$ cat config.mk
export PLATFORM = ihp-sg13g2
export DESIGN_NAME = hazard_scoreboard
export DESIGN_NICKNAME = d
export VERILOG_FILES = /design/src/rtl/hazard_scoreboard_pkg.sv /design/src/rtl/hazard_scoreboard_hz_match.sv /design/src/rtl/hazard_scoreboard.sv
export SDC_FILE = /design/constraint.sdc
export NUM_CORES = 1
export LEC_CHECK = 0
export ABC_AREA = 1
export BUFFER_PORTS_ARGS = -buffer_cell sg13g2_buf_2
export CORE_UTILIZATION = 28
export CTS_CLUSTER_DIAMETER = 60
export CTS_CLUSTER_SIZE = 5
export DETAILED_ROUTE_END_ITERATION = 12
export MAX_ROUTING_LAYER = Metal4
export SLEW_MARGIN = 20
export SYNTH_ARGS = -nofsm -noshare
export SYNTH_HDL_FRONTEND = slang
export SYNTH_SLANG_ARGS = --single-unit
$ cat constraint.sdc
create_clock -name clk -period 1.4 [get_ports clk]
set_clock_uncertainty 0.1 [all_clocks]
set_input_delay 0.14 -clock clk [delete_from_list [all_inputs] [get_ports clk]]
set_output_delay 0.14 -clock clk [all_outputs]
set_load 0.1 [all_outputs]
$ cat src/rtl/hazard_scoreboard_pkg.sv
// Shared encodings for the D-stage hazard scoreboard: Tuse/Tnew defaults,
// mult/div start codes, forward-select stage numbering and latency lookup.
package hazard_scoreboard_pkg;

  localparam int unsigned N_STG_DEF    = 3;
  localparam int unsigned TW_DEF       = 2;
  localparam int unsigned MULT_LAT_DEF = 5;
  localparam int unsigned DIV_LAT_DEF  = 10;

  // fwd_*_sel: 0 = register file, otherwise the stage index the value comes from
  localparam int unsigned FWD_GRF = 0;
  localparam int unsigned FWD_E   = 1;
  localparam int unsigned FWD_M   = 2;
  localparam int unsigned FWD_W   = 3;

  typedef enum logic [1:0] {
    MD_NONE = 2'b00,
    MD_MULT = 2'b01,
    MD_DIV  = 2'b10,
    MD_RSVD = 2'b11
  } md_start_e;

  // Busy length for a mult/div start code; the reserved code behaves as no start.
  function automatic int unsigned md_lat(input logic [1:0] start,
                                         input int unsigned mult_lat,
                                         input int unsigned div_lat);
    case (start)
      MD_MULT: md_lat = mult_lat;
      MD_DIV:  md_lat = div_lat;
      default: md_lat = 0;
    endcase
  endfunction

endpackage

$ cat src/rtl/hazard_scoreboard_hz_match.sv
// Finds the youngest in-flight write to one source register and reports whether
// its remaining Tnew exceeds the reader's Tuse.
module hz_match
  import hazard_scoreboard_pkg::*;
#(
  parameter int unsigned N_STG = N_STG_DEF,
  parameter int unsigned TW    = TW_DEF,
  parameter int unsigned SW    = $clog2(N_STG + 1)
) (
  input  logic [4:0]                  rx_i,
  input  logic [TW-1:0]               tuse_i,
  input  logic [N_STG-1:0]            rec_vld_i,
  input  logic [N_STG-1:0][4:0]       rec_waddr_i,
  input  logic [N_STG-1:0][TW-1:0]    rec_tnew_i,
  output logic                        hit_o,
  output logic [SW-1:0]               k_o,
  output logic [TW-1:0]               tnew_o,
  output logic                        hz_o
);

  always_comb begin
    hit_o  = 1'b0;
    k_o    = '0;
    tnew_o = '0;
    // Index 0 is the youngest record (E); first hit wins so older records are masked.
    for (int unsigned i = 0; i < N_STG; i++) begin
      if (!hit_o && (rx_i != 5'd0) && rec_vld_i[i] && (rec_waddr_i[i] == rx_i)) begin
        hit_o  = 1'b1;
        k_o    = SW'(i + 1);
        tnew_o = rec_tnew_i[i];
      end
    end
    hz_o = hit_o && (tuse_i != '1) && (tnew_o > tuse_i);
  end

endmodule

$ cat src/rtl/hazard_scoreboard.sv
// Stall/forward controller: tracks in-flight register writes with countdown Tnew,
// resolves D-stage operand hazards and the HI/LO mult/div busy interlock.
module hazard_scoreboard
  import hazard_scoreboard_pkg::*;
#(
  parameter int unsigned N_STG    = N_STG_DEF,
  parameter int unsigned TW       = TW_DEF,
  parameter int unsigned MULT_LAT = MULT_LAT_DEF,
  parameter int unsigned DIV_LAT  = DIV_LAT_DEF
) (
  input  logic                          clk,
  input  logic                          reset,
  input  logic                          d_valid,
  input  logic [4:0]                    d_rs,
  input  logic [4:0]                    d_rt,
  input  logic [TW-1:0]                 d_tuse_rs,
  input  logic [TW-1:0]                 d_tuse_rt,
  input  logic [4:0]                    d_waddr,
  input  logic [TW-1:0]                 d_tnew,
  input  logic [1:0]                    d_md_start,
  input  logic                          d_md_use,
  input  logic                          flush,
  output logic                          stall,
  output logic [$clog2(N_STG+1)-1:0]    fwd_rs_sel,
  output logic [$clog2(N_STG+1)-1:0]    fwd_rt_sel,
  output logic                          md_busy
);

  localparam int unsigned SW     = $clog2(N_STG + 1);
  localparam int unsigned MAXLAT = (DIV_LAT > MULT_LAT) ? DIV_LAT : MULT_LAT;
  localparam int unsigned CW     = $clog2(MAXLAT + 1);

  logic [N_STG-1:0]          rec_vld_q,   rec_vld_d;
  logic [N_STG-1:0][4:0]     rec_waddr_q, rec_waddr_d;
  logic [N_STG-1:0][TW-1:0]  rec_tnew_q,  rec_tnew_d;
  logic [CW-1:0]             md_cnt_q,    md_cnt_d;

  logic          rs_hit, rt_hit, hz_rs, hz_rt, hz_md, md_load;
  logic [SW-1:0] rs_k, rt_k;
  logic [TW-1:0] rs_tnew, rt_tnew;

  hz_match #(.N_STG(N_STG), .TW(TW), .SW(SW)) u_match_rs (
    .rx_i        (d_rs),
    .tuse_i      (d_tuse_rs),
    .rec_vld_i   (rec_vld_q),
    .rec_waddr_i (rec_waddr_q),
    .rec_tnew_i  (rec_tnew_q),
    .hit_o       (rs_hit),
    .k_o         (rs_k),
    .tnew_o      (rs_tnew),
    .hz_o        (hz_rs)
  );

  hz_match #(.N_STG(N_STG), .TW(TW), .SW(SW)) u_match_rt (
    .rx_i        (d_rt),
    .tuse_i      (d_tuse_rt),
    .rec_vld_i   (rec_vld_q),
    .rec_waddr_i (rec_waddr_q),
    .rec_tnew_i  (rec_tnew_q),
    .hit_o       (rt_hit),
    .k_o         (rt_k),
    .tnew_o      (rt_tnew),
    .hz_o        (hz_rt)
  );

  always_comb begin
    md_busy    = (md_cnt_q != '0);
    hz_md      = d_md_use && md_busy;
    stall      = d_valid && (hz_rs || hz_rt || hz_md);
    fwd_rs_sel = (rs_hit && (rs_tnew == '0)) ? rs_k : SW'(FWD_GRF);
    fwd_rt_sel = (rt_hit && (rt_tnew == '0)) ? rt_k : SW'(FWD_GRF);
    md_load    = d_valid && !stall && (md_lat(d_md_start, MULT_LAT, DIV_LAT) != 0);
  end

  always_comb begin
    rec_vld_d      = '0;
    rec_waddr_d    = '0;
    rec_tnew_d     = '0;
    rec_vld_d[0]   = d_valid && !stall && (d_waddr != 5'd0) && !flush;
    rec_waddr_d[0] = d_waddr;
    rec_tnew_d[0]  = d_tnew;
    for (int unsigned i = 1; i < N_STG; i++) begin
      rec_vld_d[i]   = rec_vld_q[i-1] && !flush;
      rec_waddr_d[i] = rec_waddr_q[i-1];
      rec_tnew_d[i]  = (rec_tnew_q[i-1] == '0) ? '0 : rec_tnew_q[i-1] - TW'(1);
    end
  end

  always_comb begin
    if (md_load)
      md_cnt_d = CW'(md_lat(d_md_start, MULT_LAT, DIV_LAT));
    else if (md_cnt_q != '0)
      md_cnt_d = md_cnt_q - CW'(1);
    else
      md_cnt_d = md_cnt_q;
  end

  always_ff @(posedge clk or posedge reset) begin
    if (reset) begin
      rec_vld_q   <= '0;
      rec_waddr_q <= '0;
      rec_tnew_q  <= '0;
      md_cnt_q    <= '0;
    end else begin
      rec_vld_q   <= rec_vld_d;
      rec_waddr_q <= rec_waddr_d;
      rec_tnew_q  <= rec_tnew_d;
      md_cnt_q    <= md_cnt_d;
    end
  end

endmodule
### After elaboration in Yosys (flattened, before gate mapping)

Index checks and enable logic that the tools add are counted.
Widths: inputs -> output; s select.

* flip-flop bits (word level): 28
* logic and storage cells: 96
* bits of input ports: 28

* order comparisons: 2
* reductions and logical operators: 48
* $add $sub $neg: 3
* multiplexer cells: 25
* eq/ne operators: 10

Operator list (number)
* $reduce_bool 32->1: 1
* $eq 5x5->1: 6
* $logic_and 1x1->1: 30
* $mux 2: 14
* $reduce_bool 5->1: 3
* $logic_not 2->1: 4
* $mux 1: 8
* $mux 4: 2
* $pmux 4 s2: 1
* $logic_not 1->1: 6
* $gt 2x2->1: 2
* $ne 2x2->1 const B: 2
* $reduce_bool 4->1: 1
* $sub 2x1->2 const B: 2
* $sub 4x1->4 const B: 1
* $eq 2x1->1 const B: 1
* $eq 2x2->1 const B: 1
* $logic_or 1x1->1: 2
* $reduce_bool 2->1: 1

### Logic depth before layout (Yosys ltp)

Gate-level depths: netlist of run 1.

* word-level depth: 23
* depth in mapped cells: 16
* depth with buffers taken out: 16

### Cells and area by module

Synthesis of run 1 repeated with hierarchy kept, for this count alone.

* cells, all modules: 323
* area, all modules: 4015.3 um^2

Modules (own cells, without submodules)
* hz_match: area an instance 1117.7 um^2, cells an instance 122, times used 2
* hazard_scoreboard: area an instance 1779.9 um^2, cells an instance 79, times used 1

### Least setup slack after synthesis of run 1

No wires, ideal clock.

* path type: register to output
* from: reg md_cnt_q[0]
* to: out stall
* buffers on the path: 0
* arrival: 1503 ps
* cell stages (with the launch flop): 9
* setup slack: -343 ps
* cells stage by stage: dfrbpq_1 -> nor3_1 -> inv_1 -> nor2_1 -> inv_1 -> nand2_1 -> nand3_1 -> nor2_2 -> nor2b_1

* cells in the longest elaborated chain, start to end: 4

Ends and longest elaborated chain
* start, declared: line hazard_scoreboard.sv:36 `logic [CW-1:0] md_cnt_q, md_cnt_d;`
* start signal, assigned: line hazard_scoreboard.sv:108 `md_cnt_q <= md_cnt_d;`
* $reduce_bool 4->1: line hazard_scoreboard.sv:67 `md_busy = (md_cnt_q != '0);`
* net md_busy: line hazard_scoreboard.sv:26 `output logic md_busy`
* $logic_and 1x1->1: line hazard_scoreboard.sv:68 `hz_md = d_md_use && md_busy;`
* $logic_or 1x1->1: line hazard_scoreboard.sv:69 `stall = d_valid && (hz_rs || hz_rt || hz_md);`
* $logic_and 1x1->1: line hazard_scoreboard.sv:69
* end, declared: line hazard_scoreboard.sv:23 `output logic stall,`

The timed path passes the listed nets, and every way through them passes these cells.

### Final worst setup path of run 1

* from: reg rec_waddr_q, in the netlist rec_waddr_d[14]
* to: out fwd_rs_sel[0]

* cells in the longest elaborated chain, start to end: 11

Ends and longest elaborated chain
* start, declared: line hazard_scoreboard.sv:34 `logic [N_STG-1:0][4:0] rec_waddr_q, rec_waddr_d;`
* start signal, assigned: line hazard_scoreboard.sv:106 `rec_waddr_q <= rec_waddr_d;`
* $eq 5x5->1 (*): line hazard_scoreboard_hz_match.sv:27 `if (!hit_o && (rx_i != 5'd0) && rec_vld_i[i] && (rec_waddr_i[i] == rx_i)) begin`
* $logic_and 1x1->1 (*): line hazard_scoreboard_hz_match.sv:27
* $mux 1: line hazard_scoreboard_hz_match.sv:27
* $logic_not 1->1: line hazard_scoreboard_hz_match.sv:27
* $logic_and 1x1->1 (3 in a row): line hazard_scoreboard_hz_match.sv:27
* $mux 2: line hazard_scoreboard_hz_match.sv:27
* $logic_not 2->1: line hazard_scoreboard.sv:70 `fwd_rs_sel = (rs_hit && (rs_tnew == '0)) ? rs_k : SW'(FWD_GRF);`
* $logic_and 1x1->1: line hazard_scoreboard.sv:70
* $mux 2 (*): line hazard_scoreboard.sv:70
* end, declared: line hazard_scoreboard.sv:24 `output logic [$clog2(N_STG+1)-1:0] fwd_rs_sel,`

Mark *: on every way between the ends. The rest lies on a longest branch, timed or not.

==> results.toml, run 1 <==
[critical_path]
worstSetupStartpointType = "flip-flop"
path_cells = "buf_1, nand2_1, nor2b_2, nand2_2, nor2_2, buf_2, nand2_2, nor2_2, nor2b_2, nand2_2, buf_2, a21oi_2, and2_1, and2_2, buf_16"
crit_slowest_cell = "dfrbpq_2"
criticalPathCategory = "reg -> out"
cp.required_ps = 1160
cp-end-kind = "output pin"
crit_family = "simple AND/OR/NAND/NOR gates"
max_stage_delay_ps = 200
cp_max_fo = 4
crit_buf_inv = 4
crit_top_cell = "nand2_2"
crit_arrival_ps = 1480

[die]
start_util_pct = 29.49
n_tap_cell = 0
io_pins = 34
die_h_um = 145.9
row_count = 28
core_um2 = 11680
dieArea_um2 = 21300
die_w_um = 145.9

[min_path]
min_path_type = "in -> reg"

[timing]
finalCriticalPeriod_ps = 1719
hold_ws_ps = 24.50
drv_fanout = 0
hold_viol = 0
fin_tns_setup_ps = -2633
setup_viol = 10
max_freq_mhz = 581.7
relSlewSlack_pct = 90.25
rsz0062_at_grt = "true"
period_share_pct = 122.8
slew_viol_final = 0
finalWorstSetupSlack_ps = -319.1
worstMarginPinSlew_ps = 244.5

[route]
metal3_length_mm = 3.439
first_pass_iters = 4
wl_metal4_um = 206
dr.first_iter.drc_count = 89
wl_per_cell_um = 20.51
drc = 0
via_count = 1943
finalWirelength_mm = 8.021
viasPerCell = 4.969
wl_metal2_mm = 4.375
antenna_left = 0

[yosys]
ys_ff_latch = 28
synthTopCellsByArea = "dfrbpq_1 40%, nand2_1 16%, nor2_1 6.3%, xnor2_1 6.3%, inv_1 5.1%"
synth_area_leader_cell = "dfrbpq_1"
ys_types = 21
avgSynthCellArea_um2 = 12.76
synth_ff_type = "dfrbpq_1"
yosysSeqAreaShare_pct = 39.81
synth_common_cells = "76 x nand2_1, 32 x inv_1, 30 x nor2_1"
post-synth-top-count-cell = "nand2_1"
postSynthCellCount = 270
synth_top_area_share_pct = 39.81
ys_warn_count = 1
syn_nets = 298
netlist_area_um2 = 3446

[global_routing]
grt_pass1_vias = 2068
grt_pass1_wl_mm = 12.84
antenna_found_initial = 0
grt_max_degree = 9
grt_usage_pct = 7.403
grt_overflow = 0

[finish]
drive_above_1_share_pct = 30.69
finish.instance_area_um2 = 4824
fillers = 755
fin_nets = 421
antennaDiodeCount = 0
area_growth_pct = 40.02
final_cells = 391

[pwr]
power.share.clock_pct = 15.0
p_leak_uw = 0.4541
p_int_uw = 1524
power.density_nw_per_um2 = 421.8
power_switching_uw = 510.7
p_total_uw = 2035
share_comb_of_total_power_pct = 24.8
seq_power_share_pct = 60.3
max-vdd-ir-drop_uv = 7130
p_sw_share_pct = 25.10

[clock_tree]
cts_buffers = 5
cts_max_path_buffers = 2
tritoncts = "done"
clock-root-buffer = "buf_4"
clk_latency_ps = 200
numClockSinks = 28
clk_pin_slew_ps = 50
htree_levels = 2

[run]
cap_violations = 0

[placed_design]
place_congestion = 0.6179
dpl.hpwl_mm = 6.205
place_area_um2 = 4326
numPortBuffers = 33
dp.cells = 358

[status]
outcome = "complete, but fails checks"
violations = "negative setup slack"
[cell families (layout without fill, tap and decap cells)]
family | count (synthesis) | in the layout | synth area share [%]
buf+inv | 37 | 158 | 6.688
xor+xnor | 23 | 23 | 9.689
compound gates | 12 | 12 | 3.160
simple gates | 170 | 170 | 40.65
flops | 28 | 28 | 39.81
[state kept, by name, indices dropped and copies added, names as in the netlist]
register,count
rec_vld_q,3
rec_waddr_d,10
rec_tnew_q,6
rec_waddr_q,5
md_cnt_q,4
[worst reg2reg max path: cells and delay by family (launching register included)]
| family | cells | stage delay (ps) |
|---|---|---|
| simple gates | 14 | 980 |
| buf+inv | 3 | 250 |
| flops | 1 | 210 |
[cell type report]
cell class	instances	area [um2]	share of cell area, %
clock buffers	5	72.58	1.504
inverters	36	212.3	4.400
multi-input cells	205	1969	40.80
flip-flops and latches	28	1390	28.81
repair buffers	117	1181	24.48
[layer usage]
layer,up-vias,part of all wire [%],GRT usage [%]
Metal1,1086,-,-
Metal2,819,55,13.66
Metal3,38,43,8.156
Metal4,0,2.6,0.1515
Metal5,-,0,-
[placed cells by master (no fill, tap or decap), types with 4 or more instances in the layout]
master         count
buf_2             38
nor2b_2            4
nor2_1            24
inv_2              6
buf_16             5
dfrbpq_1          18
nor2_2            18
o21ai_1            5
nand2_1           62
xor2_1             8
inv_1             29
nand2_2           24
a21oi_1            6
buf_1             66
xnor2_1           15
buf_4              5
dfrbpq_2          10
dlygate4sd3_1      8
nand3_1           15
and2_2             4
nor2b_1            7
[power by group through the flow]
stage / logic, uW / registers (uW) / clock network, uW
after floorplan: 298 / 1220 / 0
after global placement: 451 / 1230 / 0
after detailed placement: 467 / 1230 / 0
after CTS: 505 / 1220 / 310
after global routing: 554 / 1230 / 341
final: 504 / 1230 / 304
[worst paths after layout]
kind                                 start              end  slack [ps]  depth (start not counted)
min                                d_valid     rec_vld_q[0]          20                          3
max in group asynchronous            reset    rec_tnew_q[3]         690                          3
min in group asynchronous            reset   rec_waddr_d[7]         200                          2
max reg2reg                rec_waddr_d[13]      md_cnt_q[1]        -250                         17
max                        rec_waddr_d[14]    fwd_rs_sel[0]        -320                         15
min reg2reg                rec_waddr_d[14]  rec_waddr_q[14]         140                          0
[stage by stage]
| stage | utilization [%] | worst slack [ps] |
|---|---|---|
| after floorplan | - | -81.58 |
| after global placement | 37.02 | -177.3 |
| after detailed placement | 37.02 | -252.2 |
| after CTS | 40.85 | -316.4 |
| after global routing | 41.29 | -455.1 |
| final | 41.29 | -319.1 |
[repair_timing]
item,in CTS,in global routing
pin swaps,25,14
endpoints found under the hold margin,10,0
hold buffers,8,0
setup buffers,18,3
setup endpoints to repair,10,10
gates resized for setup,35,11
Note: power is estimated with default switching activity, not from simulation.
==> run 2, diff against run 1 <==
- BUFFER_PORTS_ARGS: -buffer_cell sg13g2_buf_2 -> not set
- CAP_MARGIN: not set -> 30
- DONT_BUFFER_PORTS: not set -> 1
- PLACE_DENSITY: not set -> 0.43
==> run 2 against run 1 <==
Against the previous run:
- the flow still finishes with violations (negative setup slack)
- sequential cell count did not move
- cell area fell by 9.7%
- sequential power barely moved
- clock power rose by 4%
- critical path depth rose by 1
- register-to-register slack improved by 80 ps
- combinational power fell by 16%
- global-route usage fell by 0.50 points
- via count fell by 13%
- setup slack improved by 7.0 ps
- largest cell class unchanged
- count of clock-buffer cells in the layout did not move
==> results.toml, run 2 (synthesis gave the netlist of run 1 again) <==
[clock_tree]
numClockSinks = 28
cts_max_path_buffers = 2
clock-root-buffer = "buf_4"
htree_levels = 2
clk_latency_ps = 200
cts_buffers = 5
tritoncts = "done"
clk_pin_slew_ps = 50

[timing]
finalCriticalPeriod_ps = 1712
hold_ws_ps = 21.84
max_freq_mhz = 584.1
rsz0062_at_grt = "true"
worstMarginPinSlew_ps = 287.6
drv_fanout = 0
relSlewSlack_pct = 88.53
slew_viol_final = 0
period_share_pct = 122.3
hold_viol = 0
finalWorstSetupSlack_ps = -312.1
setup_viol = 10

[route]
antenna_left = 0
via_count = 1692
viasPerCell = 5.021
dr.first_iter.drc_count = 87
drc = 0
first_pass_iters = 4
finalWirelength_mm = 7.544
wl_per_cell_um = 22.39

[finish]
drive_above_1_share_pct = 28.19
multiInputGateArea_um2 = 1985
largest_register_ffs = 10
final_cell_mix = "62 x nand2_1, 43 x buf_1, 26 x inv_1, 24 x nand2_2, 22 x nor2_1"
layout_commonest_cell = "nand2_1"
final_cells = 337
area_growth_pct = 26.43
fin_nets = 367
antennaDiodeCount = 0
fillers = 792
final_core_util_pct = 37.28
seq_area_um2 = 1393

[pwr]
power.share.clock_pct = 16.0
seq_power_share_pct = 62.5
p_int_uw = 1491
p_leak_uw = 0.4744
p_sw_share_pct = 24.28
share_comb_of_total_power_pct = 21.5
max-vdd-ir-drop_uv = 4337
power.density_nw_per_um2 = 452.2
power_switching_uw = 478.3

[global_routing]
antenna_found_initial = 0
grt_pass1_vias = 1842
grt_pass1_wl_mm = 11.63
grt_usage_pct = 6.901
grt_max_degree = 9
grt_overflow = 0

[critical_path]
r2r_cells = 16
cp-end-kind = "output pin"
ff2ff_setup_slack_ps = -170
crit_arrival_ps = 1470
criticalPathCategory = "reg -> out"
cp.required_ps = 1160
r2r_end = "md_cnt_q[1]"
r2r-start = "rec_waddr_d[9]"
worstSetupStartpointType = "flip-flop"
cp_max_fo = 4

[die]
io_pins = 34
row_count = 28
core_um2 = 11680
die_h_um = 145.9
start_util_pct = 29.49
n_tap_cell = 0
die_w_um = 145.9
dieArea_um2 = 21300

[status]
outcome = "complete, but fails checks"
violations = "negative setup slack"

[min_path]
min_path_type = "in -> reg"
hold_depth = 2
hold_end = "rec_vld_q[0]"
hp-start = "d_waddr[1]"

[placed_design]
place_ws_ps = -167.9
numPortBuffers = 0
dp.cells = 309
place_congestion = 0.6276
dpl.hpwl_mm = 6.073

[run]
cap_violations = 0
## run 2: worst max-delay path, cell delays in order (launching register included)
cell and delay [ps]:
dfrbpq_2 220, inv_4 30, nand2_2 30, nand3_1 110
inv_1 50, nand2b_1 70, nor2_2 80, nand3_1 90
nand2_1 60, nor2_1 40, nor2_1 90, nand2_2 60
nand2_2 40, nor2_2 30, buf_2 80, nor2b_2 60
buf_8 110
## run 2: what timing repair did
action                                 CTS  global route
hold buffers                             9             0
cloned                                   0             0
endpoints found under the hold margin   14             0
setup buffers                            8             9
setup endpoints to repair               10            11
pin swaps                               13            31
resized for setup                       24            29
## run 2: worst max path at each step
| stage | start | to | slack (ps) | depth (start not counted) |
|---|---|---|---|---|
| floorplan | rec_waddr_d[8] | fwd_rt_sel[0] | -80 | 11 |
| global placement | rec_waddr_d[8] | md_cnt_q[2] | -180 | 14 |
| detailed placement | rec_waddr_d[9] | rec_vld_q[0] | -170 | 14 |
| CTS | rec_waddr_d[7] | stall | -330 | 16 |
| global route | rec_waddr_d[13] | stall | -460 | 16 |
| finish | rec_waddr_d[14] | stall | -310 | 16 |
## run 2: routing by layer
layer,wire (um),share of wire [%],global-route usage [%]
Metal5,0,0,-
Metal4,101,1.3,0
Metal3,3498,46,8.320
Metal2,3944,52,11.93
## run 2: final cells by class
| cell class | instances | share of cell area, % |
|---|---|---|
| repair buffers | 63 | 15.62 |
| flip-flops and latches | 28 | 31.99 |
| inverters | 36 | 5.165 |
| clock buffers | 5 | 1.666 |
| multi-input cells | 205 | 45.56 |
## run 2: power by group through the flow
stage	Combinational, uW	Sequential (uW)	Clock (uW)
3_5_place_dp	378	1240	0
5_1_grt	473	1240	358
2_1_floorplan	298	1220	0
3_3_place_gp	382	1230	0
4_1_cts	412	1230	326
6_report	424	1230	316
## run 2: metrics by stage
| step | power (uW) | instance area [um2] | TNS, ps |
|---|---|---|---|
| floorplan | 1520 | 3455 | -220.4 |
| global placement | 1617 | 3848 | -1483 |
| detailed placement | 1614 | 3848 | -1424 |
| CTS | 1966 | 4206 | -2504 |
| global route | 2067 | 4356 | -3619 |
| finish | 1970 | 4356 | -2098 |
==> run 3, diff against run 2 <==
- ABC_AREA: 1 -> 0
- CAP_MARGIN: 30 -> 10
- CORE_UTILIZATION: 28 -> 56
- PLACE_DENSITY: 0.43 -> 0.77
==> run 3 against run 2 <==
Against the previous run:
- the flow still finishes with violations (negative setup slack)
- power shrank 2.4%
- register-to-register slack lost 190 ps
- cell count shrank 23%
==> results.toml, run 3 <==
[route]
finalWirelength_mm = 6.388
wl_per_cell_um = 24.48
drc = 0
antenna_left = 0
dr.first_iter.drc_count = 133
viasPerCell = 6.383
first_pass_iters = 4
via_count = 1666

[finish]
fin_nets = 288
layout_commonest_cell = "buf_1"
antennaDiodeCount = 0
drive_above_1_share_pct = 15.71
final_cell_mix = "50 x buf_1, 22 x xor2_1, 19 x dfrbpq_1, 13 x o21ai_1"
final_cells = 261
finish.instance_area_um2 = 3919
area_growth_pct = 27.21
largest_register_ffs = 10

[yosys]
post-synth-top-count-cell = "dfrbpq_1"
synthTopCellsByArea = "dfrbpq_1 45%, xor2_1 10%, o21ai_1 3.8%, xnor2_1 3.3%, nand2_1 2.8%"
postSynthCellCount = 187
ys_ff_latch = 28
avgSynthCellArea_um2 = 16.48
synth_common_cells = "28 x dfrbpq_1, 22 x xor2_1, 13 x inv_1, 13 x o21ai_1, 12 x nand2_1"
ys_types = 28
synth_area_leader_cell = "dfrbpq_1"
ys_warn_count = 1
yosysSeqAreaShare_pct = 44.53
synth_ff_type = "dfrbpq_1"
syn_nets = 215
synth_top_area_share_pct = 44.53
netlist_area_um2 = 3081

[global_routing]
grt_max_degree = 9
antenna_found_initial = 0
grt_usage_pct = 10.68
grt_overflow = 0
grt_pass1_wl_mm = 10.45
grt_pass1_vias = 1629

[die]
die_w_um = 109.2
io_pins = 34
start_util_pct = 58.41
n_tap_cell = 0
row_count = 19
core_um2 = 5274
dieArea_um2 = 11920
die_h_um = 109.2

[placed_design]
dp.cells = 229
place_congestion = 0.6351
dpl.hpwl_mm = 4.977
numPortBuffers = 0
place_ws_ps = -282.3
place_area_um2 = 3509

[critical_path]
criticalPathCategory = "reg -> out"
cp_max_fo = 3
r2r-start = "rec_waddr_d[5]"
worstSetupStartpointType = "flip-flop"
r2r_end = "md_cnt_q[2]"
crit_start = "rec_waddr_d[12]"
setup.worst_path.end = "stall"
crit_arrival_ps = 1650
ff2ff_setup_slack_ps = -360
cp-end-kind = "output pin"
cp.required_ps = 1160
r2r_cells = 11

[timing]
hold_ws_ps = 35.87
relSlewSlack_pct = 91.21
finalCriticalPeriod_ps = 1892
rsz0062_at_grt = "true"
max_freq_mhz = 528.5
slew_viol_final = 0
setup_viol = 10
period_share_pct = 135.2
drv_fanout = 0
worstMarginPinSlew_ps = 220.3
hold_viol = 0
finalWorstSetupSlack_ps = -492.3

[pwr]
power.density_nw_per_um2 = 490.8
max-vdd-ir-drop_uv = 7100
p_leak_uw = 0.1113
p_total_uw = 1923

[clock_tree]
cts_max_path_buffers = 2
clk_pin_slew_ps = 50
clk_latency_ps = 200
htree_levels = 2
numClockSinks = 28
cts_buffers = 5
clock-root-buffer = "buf_4"
tritoncts = "done"

[min_path]
min_path_type = "in -> reg"

[run]
cap_violations = 0

[status]
outcome = "complete, but fails checks"
violations = "negative setup slack"
==> run 3: changes by cell type in the layout (fill, tap and decap cells not counted), sizes merged, moves of 5 or more <==
cell,before,now
o21ai,5,13
nand3,15,2
buf,59,66
xnor2,15,7
a21o,0,5
xor2,8,22
inv,36,13
nor4,2,9
a22oi,0,5
nand2,86,12
nor2,42,11
==> run 3: cell families after synthesis <==
| kind of cell | Yosys count | synth area share [%] |
|---|---|---|
| muxes | 2 | 1.178 |
| DFF | 28 | 44.53 |
| AOI/OAI and AO/OA | 36 | 12.36 |
| xor gates and xnor gates | 29 | 13.66 |
| buffers and inverters | 14 | 2.768 |
| and+or+nand+nor | 78 | 25.50 |
==> run 3: repair_timing <==
action,4_1_cts,5_1_grt
resized for setup,10,0
pin swaps,19,6
setup buffers,13,4
gates cloned,0,0
hold endpoints to repair,10,0
endpoints found under the setup margin,10,10
hold buffers,9,0
==> run 3: layout make-up <==
cell class,instances,area (um2)
timing repair buffer,67,682.2
inverter,13,74.39
clock buffer,8,94.35
sequential,28,1388
multi-input combinational,145,1680
fill,234,1355
==> run 3: report_power, final <==
group / total (uW) / switching (uW) / internal [uW]
logic: 389 / 202 / 186
clock network: 330 / 174 / 156
registers: 1200 / 37.3 / 1170
total: 1920 / 413 / 1510
==> run 3: how the worst min path moves through the flow <==
| stage | from | cells past startpoint | to | slack, ps |
|---|---|---|---|---|
| final | d_waddr[2] | 3 | rec_vld_q[0] | 40 |
| after global routing | d_valid | 3 | md_cnt_q[3] | 40 |
| after CTS | d_waddr[2] | 3 | rec_vld_q[0] | 30 |
| after detailed placement | d_tnew[0] | 0 | rec_tnew_q[0] | 70 |
| after global placement | d_tnew[1] | 0 | rec_tnew_q[1] | 70 |
| after floorplan | d_waddr[1] | 0 | rec_waddr_d[6] | 70 |
==> run 3: metal layers <==
layer	vias up	routed length (um)	track usage [%]
Metal5	-	0	-
Metal4	0	345	0.2814
Metal1	821	-	-
Metal3	74	2507	10.31
Metal2	771	3535	21.58
==> run 3: per-stage QoR <==
| stage | TNS [ps] | util [%] |
|---|---|---|
| 3_3_place_gp | -1646 | 66.53 |
| 4_1_cts | -3376 | 73.75 |
| 6_report | -3640 | 74.30 |
| 2_1_floorplan | -1177 | - |
| 3_5_place_dp | -2075 | 66.53 |
| 5_1_grt | -5118 | 74.30 |
==> run 3: worst max-delay path: stages, from the launching register on <==
cell and delay [ps]:
dfrbpq_2 200, buf_1 80, xor2_1 120, or4_1 210, o21ai_1 120, o21ai_1 120
buf_1 90, a22oi_1 100, a21o_1 120, and3_1 140, nor2_2 50, buf_8 110
